--- src/rtl/vga_timing_gen.sv ---
// Raster timing for 640x480@60: pixel/line counters, registered sync and blank decodes,
// and a short delay pipe that keeps the VGA-pin syncs aligned with downstream registered RGB.
module vga_timing_gen #(
  parameter int H_VISIBLE = 640,
  parameter int H_FP      = 16,
  parameter int H_SYNC    = 96,
  parameter int H_BP      = 48,
  parameter int V_VISIBLE = 480,
  parameter int V_FP      = 10,
  parameter int V_SYNC    = 2,
  parameter int V_BP      = 33,
  parameter int PIPE_DLY  = 1
) (
  input  logic        vga_clk,
  input  logic        reset_n,
  output logic [9:0]  DrawX,
  output logic [9:0]  DrawY,
  output logic        hs,
  output logic        vs,
  output logic        blank,
  output logic        hs_d,
  output logic        vs_d,
  output logic        blank_d,
  output logic        frame_start,
  output logic [15:0] frame_cnt
);

  localparam int H_TOTAL = H_VISIBLE + H_FP + H_SYNC + H_BP;
  localparam int V_TOTAL = V_VISIBLE + V_FP + V_SYNC + V_BP;
  localparam logic [9:0] H_LAST = 10'(H_TOTAL - 1);
  localparam logic [9:0] V_LAST = 10'(V_TOTAL - 1);

  // Sync is active low inside [beg, beg+len); integer compare avoids 10-bit overflow at 1024.
  function automatic logic sync_n(input logic [9:0] pos, input int beg, input int len);
    int p;
    p = int'(pos);
    return !((p >= beg) && (p < beg + len));
  endfunction

  function automatic logic visible(input logic [9:0] x, input logic [9:0] y);
    return (int'(x) < H_VISIBLE) && (int'(y) < V_VISIBLE);
  endfunction

  logic [9:0] x_next;
  logic [9:0] y_next;
  logic       x_wrap;
  logic       frame_wrap;

  always_comb begin
    x_wrap     = (DrawX == H_LAST);
    frame_wrap = x_wrap && (DrawY == V_LAST);
    x_next     = x_wrap ? 10'd0 : DrawX + 10'd1;
    y_next     = DrawY;
    if (x_wrap)
      y_next = (DrawY == V_LAST) ? 10'd0 : DrawY + 10'd1;
  end

  // Stage p0: counters and decodes of the next position, so all outputs share one edge.
  always_ff @(posedge vga_clk or negedge reset_n) begin
    if (!reset_n) begin
      DrawX       <= '0;
      DrawY       <= '0;
      hs          <= 1'b1;
      vs          <= 1'b1;
      blank       <= 1'b0;
      frame_start <= 1'b0;
      frame_cnt   <= '0;
    end else begin
      DrawX       <= x_next;
      DrawY       <= y_next;
      hs          <= sync_n(x_next, H_VISIBLE + H_FP, H_SYNC);
      vs          <= sync_n(y_next, V_VISIBLE + V_FP, V_SYNC);
      blank       <= visible(x_next, y_next);
      frame_start <= frame_wrap;
      if (frame_wrap)
        frame_cnt <= frame_cnt + 16'd1;
    end
  end

  generate
    if (PIPE_DLY == 0) begin : g_nodly
      assign hs_d    = hs;
      assign vs_d    = vs;
      assign blank_d = blank;
    end else begin : g_dly
      logic [PIPE_DLY-1:0] hs_p1;
      logic [PIPE_DLY-1:0] vs_p1;
      logic [PIPE_DLY-1:0] blank_p1;

      // Stage p1: shift registers; bit 0 is the newest sample.
      always_ff @(posedge vga_clk or negedge reset_n) begin
        if (!reset_n) begin
          hs_p1    <= '1;
          vs_p1    <= '1;
          blank_p1 <= '0;
        end else begin
          hs_p1    <= PIPE_DLY'({hs_p1, hs});
          vs_p1    <= PIPE_DLY'({vs_p1, vs});
          blank_p1 <= PIPE_DLY'({blank_p1, blank});
        end
      end

      assign hs_d    = hs_p1[PIPE_DLY-1];
      assign vs_d    = vs_p1[PIPE_DLY-1];
      assign blank_d = blank_p1[PIPE_DLY-1];
    end
  endgenerate

endmodule
--- config.mk ---
export PLATFORM = ihp-sg13g2
export DESIGN_NAME = vga_timing_gen
export DESIGN_NICKNAME = d
export VERILOG_FILES = /design/src/rtl/vga_timing_gen.sv
export SDC_FILE = /design/constraint.sdc
export NUM_CORES = 1
export LEC_CHECK = 0
export BUFFER_PORTS_ARGS = -buffer_cell sg13g2_buf_2
export CORE_MARGIN = 20
export CORE_UTILIZATION = 33
export DETAILED_ROUTE_END_ITERATION = 7
export GPL_ROUTABILITY_DRIVEN = 0
export HOLD_SLACK_MARGIN = 0.03
export PLACE_DENSITY = 0.59
export SLEW_MARGIN = 40
export SYNTH_ARGS = -nofsm -noshare
export SYNTH_HDL_FRONTEND = slang
export SYNTH_SLANG_ARGS = --single-unit
--- constraint.sdc ---
create_clock -name vga_clk -period 1.8 [get_ports vga_clk]
set_clock_uncertainty 0.2 [all_clocks]
set_input_delay 0.45 -clock vga_clk [delete_from_list [all_inputs] [get_ports vga_clk]]
set_output_delay 0.45 -clock vga_clk [all_outputs]
set_load 0.005 [all_outputs]
======== Word-level counts from Yosys, hierarchy flattened ========
Cells that the tools add are included.
word-level totals
  register bits after elaboration ......... 43
  bits in latches ......................... 0
  RAM bits ................................ 0
  ROM bits ................................ 0
  input port bits ......................... 2
  memories ................................ 0
operators by class
  add/subtract/negate cells ............... 3
  multipliers ............................. 0
  divide/modulo/power cells ............... 0
  order comparisons ....................... 6
  equality and inequality tests ........... 2
  shift operators ......................... 0
  muxes and demuxes ....................... 3
  bitwise logic cells ..................... 0
  reductions and logical operators ........ 6
operators by type and width
  operator                 count
  $mux W10                 3
  $add A10 B1 Y10 const B  2
  $eq A10 B10 Y1 const B   2
  $lt A10 B10 Y1 const B   2
  $lt A10 B9 Y1 const B    2
  $add A16 B1 Y16 const B  1
  $ge A10 B10 Y1 const B   1
  $ge A10 B9 Y1 const B    1
  $logic_and A1 B1 Y1      4
  $logic_not A1 Y1         2

======== Logic depth before layout (Yosys ltp) ========
Gate-level depths: netlist of run 1.
  depth after elaboration ................. 6
  gate-level depth with buffers ........... 7
  mapped depth without buffers ............ 5

======== Worst setup path before layout of run 1 ========
Ideal clock, no wire load.
  kind .................................... flip-flop to flip-flop
  from .................................... register DrawX[0]
  to ...................................... register frame_cnt[12]
  library setup time ...................... 0.128 ns
  arrival ................................. 1.229 ns
  data required time ...................... 1.472 ns
  path slack .............................. 0.243 ns
  cell stages (with the launch flop) ...... 8
  buffers on the path ..................... 2
  clock period less this slack ............ 1.557 ns
  cells stage by stage .................... dfrbpq_1 > nand4_1 > or4_1 > buf_4 > or4_1 > buf_4 > nor3_1 > xnor2_1
on the way
  longest elaborated chain between the ends .. 2
RTL lines
  element                   line  text
  start: declaration        16    output logic [9:0] DrawX,
  start signal: assignment  69    DrawX <= x_next;
  $eq A10 B10 Y1            50    x_wrap = (DrawX == H_LAST);
  $logic_and A1 B1 Y1       51    frame_wrap = x_wrap && (DrawY == V_LAST);
  end signal: assignment    76    frame_cnt <= frame_cnt + 16'd1;
  end: declaration          25    output logic [15:0] frame_cnt
No other way between the ends.
A chain may end at the register's enable or synchronous reset.

======== Worst setup path after layout of run 1 ========
  from .................................... register DrawX[0]
  to ...................................... register frame_cnt[7]
The elaborated chain is that of the path after synthesis.

==> summary.md, run 1 <==
| Metric | Value |
|---|---|
| First-pass GRT wire length | ~9900 um |
| Inst Count DP | 238 |
| Antenna violations before repair | 0 |
| Post-Route WL | between 6000 and 7000 um |
| Largest net degree at the start of global routing | 9 |
| Cell Pwr Density | 401 mW/mm^2 |
| Metal4 wire length | roughly 56 um |
| Io pins | 45 |
| Netlist cell types | 25 |
| Synthesized instance count | 183 |
| Final Util | 41.7% |
| Synthesis-to-finish area growth | 19.0% |
| Design Area, Final | 0.00423 mm^2 |
| 1st-iter DRT viols | 62 |
| Slew @ Worst Pin | 0.276 ns |
| Num rows | 26 |
| Starting Density | 35.1% |
| Slew margin rel. | about nine tenths |
| Vias in the first global route | 1566 |
| Setup_tns | 0 ns |
| Register area share after synthesis | 59.2% |
| Total global-route track usage | 4.46% |
| Die Y | 144 um |
| Max Slew Vio Count | 0 |
| Critical-path top delay cell | or4_1 |
| GRT overflow | 0 |
| Top_reg_cell synth | dfrbpq_1 |
| N_taps | 0 |
| VDD IR max | 0.00454 V |
| Worst Path Max Fanout | 8 |
| Worst Setup Slack, final | 0.150 ns |
| Most used cell, CP | nand4_1 |
| Worst Hold Class | register to register |
| Fmax | ~0.61 GHz |
| Postcts setup bufs | 0 |
| Worst EP arrival | roughly 1.6 ns |
| Inserted Clock Buffers | 9 |
| Post-Synthesis Mean Instance Area | between 15 and 20 um^2 |
| Metal3 routed WL | 2730 um |
| Antenna Cells | 0 |
| Max-cap violations | 0 |
| Leak Pwr | 386 nW |
| ANT nets after route | 0 |
| Drt pass-1 iters | 4 |
| Synth area leaders | dfrbpq_1, xnor2_1, nand2_1, nand4_1, xor2_1 |
| Status | completed |
| Nets@finish | 254 |
| Die ar. | a little over 0.02 mm^2 |
| Synth area leader | dfrbpq_1 |
| Post-CTS Resized | 0 |
| H-tree levels | 3 |
| Syn nets | 185 |
| Area after DPL | around 0.004 mm^2 |
| CTS tree | done |
| I/O Buffers | 44 |
| Critical Path Max Stage Delay | 0.34 ns |
| Core ar. | 0.0101 mm^2 |
| CTS root buf | buf_4 |
| Final setup violating endpoints | 0 |
| Post-Layout Cell Count | 255 |
| Clk pin slew, worst setup/hold paths | 0.04 ns |
| Die width | 144 um |
| Final number of hold-violating endpoints | 0 |
| Worst skew pair latency | 0.23 ns |
| Mapped Area | 0.00356 mm^2 |
| CP required | around 1.7 ns |
| Top cells by count, synth | dfrbpq_1, xnor2_1, nand2_1 |
| Startpoint Class | register |
| Top-count cell post-synth | dfrbpq_1 |
| Post-synth top area share | between 50 and 60% |
| Crit path capture type | register |
| Routed wire per std cell | ~24 um |
| Max-fanout violation count | 0 |
| Fraction of final layout cells with drive strength greater than 1 | 23.1% |
| Crit path time final | 1.65 ns |
| Via count | ~1500 |
| Metal2 WL | 3460 um |
| Crit path cell chain | nand4_1 > or4_1 > nor3_2 > nand4_1 > xnor2_1 |
| Crit path kind | register to register |
| RSZ-0062 raised after global routing | false |
| CTS Sinks | 43 |
| Synth Warn # | 1 |
| FF+latch count, synth | 43 |
| Via density | 5.71 |
| Worst slack at placement | 0.158 ns |
| DRC | 0 |
| Period utilisation layout | ~92% |
| Final HPWL DP | ~4800 um |
| Clk buf depth | 2 |
-- metal layers --
layer	vias up	global-route usage, %	share of wire, %
Metal1	798	-	-
Metal5	-	0	0
Metal3	10	6.91	44
Metal4	0	0	0.90
Metal2	648	11.5	55
-- placed cells by master (no fill, tap or decap), drive strengths merged --
master / n
nor4: 4
a21oi: 3
or3: 2
inv: 20
xnor2: 24
o21ai: 8
and4: 3
or4: 2
nor3: 5
dfrbpq: 43
nor2b: 1
mux2: 1
nand3: 7
and3: 2
a22oi: 3
dlygate4sd3: 3
nor2: 12
nand2b: 1
and2: 7
nand3b: 1
buf: 66
nand2: 19
nand4: 11
xor2: 7
-- worst paths after layout --
path | startpoint | to | slack, ns | cells past startpoint
worst max-delay path | DrawX[0] | frame_cnt[7] | 0.15 | 5
worst min-delay path | frame_cnt[15] | frame_cnt[15] | 0.08 | 1
worst max register to register | DrawX[0] | frame_cnt[7] | 0.15 | 5
worst min register to register | frame_cnt[15] | frame_cnt[15] | 0.08 | 1
max in group asynchronous | reset_n | frame_cnt[5] | 0.80 | 3
min in group asynchronous | reset_n | DrawX[4] | 0.25 | 1
-- layout make-up --
cell class                      count  area [um^2]
Fill cell                         631         5910
Sequential cell                    43         2110
Multi-Input combinational cell    123         1340
Timing Repair Buffer               60          546
Clock buffer                        9          131
Inverter                           15         81.6
Clock inverter                      5         27.2
-- kinds of logic (layout without fill, tap and decap cells) --
group                     count (synthesis)  in the layout  share of synthesized area, %
and+or+nand+nor                          77             77                          20.8
buffers and inverters                    17             89                          3.11
AOI/OAI and AO/OA                        14             14                          3.72
muxes                                     1              1                         0.510
DFF                                      43             43                          59.2
xor gates and xnor gates                 31             31                          12.6
-- per-stage QoR --
stage / power [mW] / hold WS, ns
after floorplan: 1.29 / -0.00698
after global placement: 1.31 / -0.00506
after detailed placement: 1.31 / -0.00562
after CTS: 1.72 / 0.0892
after global routing: 1.75 / 0.105
final: 1.70 / 0.0840
-- report_power, final --
group	switching, mW	internal [mW]	total (mW)
Sequential	0	1.27	1.27
Combinational	0.0130	0.00367	0.0167
Clock	0.215	0.192	0.407
-- critical path, delay by kind of cell, from the launching register on --
kind | cells | cell delay (ns)
and+or+nand+nor | 4 | 0.95
DFF | 1 | 0.25
xor gates and xnor gates | 1 | 0.13
-- registers in the layout, indices dropped and copies added (netlist names) --
signal / cells
blank_d: 1
DrawX: 10
blank: 1
vs: 1
hs: 1
frame_cnt: 16
vs_d: 1
frame_start: 1
hs_d: 1
DrawY: 10
-- repair_timing --
item / CTS / global route
endpoints found under the hold margin: 3 / 0
hold buffers: 3 / 0
endpoints found under the setup margin: 0 / 1
(Power assumes the default switching activity.)
==> run 2, diff against run 1 <==
--- a/config.mk
+++ b/config.mk
@@ -7,11 +7,11 @@
 export LEC_CHECK = 0
 export BUFFER_PORTS_ARGS = -buffer_cell sg13g2_buf_2
 export CORE_MARGIN = 20
-export CORE_UTILIZATION = 33
+export CORE_UTILIZATION = 43
 export DETAILED_ROUTE_END_ITERATION = 7
 export GPL_ROUTABILITY_DRIVEN = 0
 export HOLD_SLACK_MARGIN = 0.03
-export PLACE_DENSITY = 0.59
+export PLACE_DENSITY = 0.72
 export SLEW_MARGIN = 40
 export SYNTH_ARGS = -nofsm -noshare
 export SYNTH_HDL_FRONTEND = slang
==> summary.md, run 2 (synthesis results as in run 1) <==
| Metric | Value |
|---|---|
| Status | completed |
| Antenna violations before repair | 0 |
| Crit path cell chain | nand4_1 > or4_1 > or4_1 > nor3_1 > xnor2_1 |
| Worst EP arrival | around 1.6 ns |
| Via density | 5.61 |
| Antenna Cells | 0 |
| Worst Hold Class | register to register |
| Vias in the first global route | approximately 1500 |
| Crit path time final | about 1.7 ns |
| RSZ-0062 raised after global routing | false |
| CP required | 1.70 ns |
| Biggest register | frame_cnt |
| Total global-route track usage | 4.80% |
| Die Y | around 130 um |
| Clk buf depth | 2 |
| GRT overflow | 0 |
| Metal4 wire length | 55 um |
| Max-cap violations | 0 |
| Most frequent cells in the layout | buf_2, dfrbpq_1, xnor2_1, inv_1, nand2_1 |
| Routed wire per std cell | ~23 um |
| DRC | 0 |
| Die ar. | 0.0172 mm^2 |
| Postcts setup bufs | 0 |
| Most used cell, CP | or4_1 |
| Slew margin rel. | 89.8% |
| Post-Route WL | 5840 um |
| Area after DPL | ~0.0040 mm^2 |
| Worst Path Max Fanout | 6 |
| Max Slew Vio Count | 0 |
| Most common cell after layout, fill and taps aside | buf_2 |
| Final setup violating endpoints | 0 |
| Via count | roughly 1400 |
| Largest registers | frame_cnt x16, DrawX x10, DrawY x10 |
| Setup_tns | 0 ns |
| VDD IR max | 0.00351 V |
| CTS Sinks | 43 |
| Inserted Clock Buffers | 9 |
| Starting Density | 45.1% |
| Worst slack at placement | 0.133 ns |
| Crit path kind | register to register |
| Final Util | 53.4% |
| Crit path capture type | register |
| Filler cell count | 443 |
| Critical Path Max Stage Delay | ~0.35 ns |
| Period utilisation layout | 93.5% |
| Clk pin slew, worst setup/hold paths | 0.04 ns |
| Max reg flops | 16 |
| N_taps | 0 |
| CTS root buf | buf_4 |
| Metal2 WL | 3320 um |
| 1st-iter DRT viols | 57 |
| Num rows | 23 |
| H-tree levels | 3 |
| Die width | 131 um |
| Design Area, Final | 0.00421 mm^2 |
| Fmax | 0.594 GHz |
| Metal3 routed WL | between 2000 and 2500 um |
| Largest net degree at the start of global routing | 9 |
| Worst skew pair latency | 0.23 ns |
| Max-fanout violation count | 0 |
| I/O Buffers | 44 |
| Critical-path top delay cell | or4_1 |
| Nets@finish | 252 |
| Worst Setup Slack, final | 0.117 ns |
| Slew @ Worst Pin | between 0.2 and 0.3 ns |
| Drt pass-1 iters | 4 |
| ANT nets after route | 0 |
| Fraction of final layout cells with drive strength greater than 1 | 22.5% |
| Cell Pwr Density | slightly above 400 mW/mm^2 |
| Final number of hold-violating endpoints | 0 |
| Crit path max-delay family | simple AND/OR/NAND/NOR gates |
| Synthesis-to-finish area growth | 18.5% |
| CP Buf/Inv Count | 0 |
| Leak Pwr | 249 nW |
| Final HPWL DP | 4480 um |
| Startpoint Class | register |
| First-pass GRT wire length | 9090 um |
| Post-CTS Resized | 0 |
| Core ar. | 0.00789 mm^2 |
| Io pins | 45 |
| Hold_buf cts | 3 |
| CTS tree | done |
-- run 2: cell count changes in the layout (fill, tap and decap cells not counted) --
cell,before,now
buf_2,46,44
-- run 2: power by group --
part	total [mW]	switching, mW	internal, mW
registers	1.27	0	1.27
logic	0.0148	0.0123	0.00255
clock network	0.407	0.215	0.192
-- run 2: worst paths after layout --
path	from	to	slack [ns]	depth (start not counted)
min reg2reg	frame_cnt[15]	frame_cnt[15]	0.08	1
max	DrawX[2]	frame_cnt[12]	0.12	5
max reg2reg	DrawX[2]	frame_cnt[12]	0.12	5
min	frame_cnt[15]	frame_cnt[15]	0.08	1
max in group asynchronous	reset_n	blank	0.86	2
min in group asynchronous	reset_n	frame_cnt[7]	0.25	1
-- run 2: metal layers --
layer	up-vias	GRT usage, %	share of wire [%]
Metal3	12	7.46	42
Metal2	612	12.4	57
Metal5	-	0	0.051
Metal1	793	-	-
Metal4	2	0	0.94
-- run 2: layout make-up --
class	count	area (um^2)	area share [%]
Inverter	15	81.6	1.94
Sequential cell	43	2110	50.0
Multi-Input combinational cell	123	1340	31.8
Clock inverter	5	27.2	0.646
Clock buffer	9	131	3.10
Timing Repair Buffer	58	528	12.5
-- run 2: per-stage QoR --
| stage | cells | hold WS [ns] | power, mW |
|---|---|---|---|
| 6_report | 253 | 0.0797 | 1.69 |
| 5_1_grt | 253 | 0.0922 | 1.74 |
| 4_1_cts | 253 | 0.0848 | 1.70 |
| 3_5_place_dp | 236 | -0.00261 | 1.30 |
| 3_3_place_gp | 236 | -0.00532 | 1.30 |
| 2_1_floorplan | 183 | -0.00698 | 1.29 |
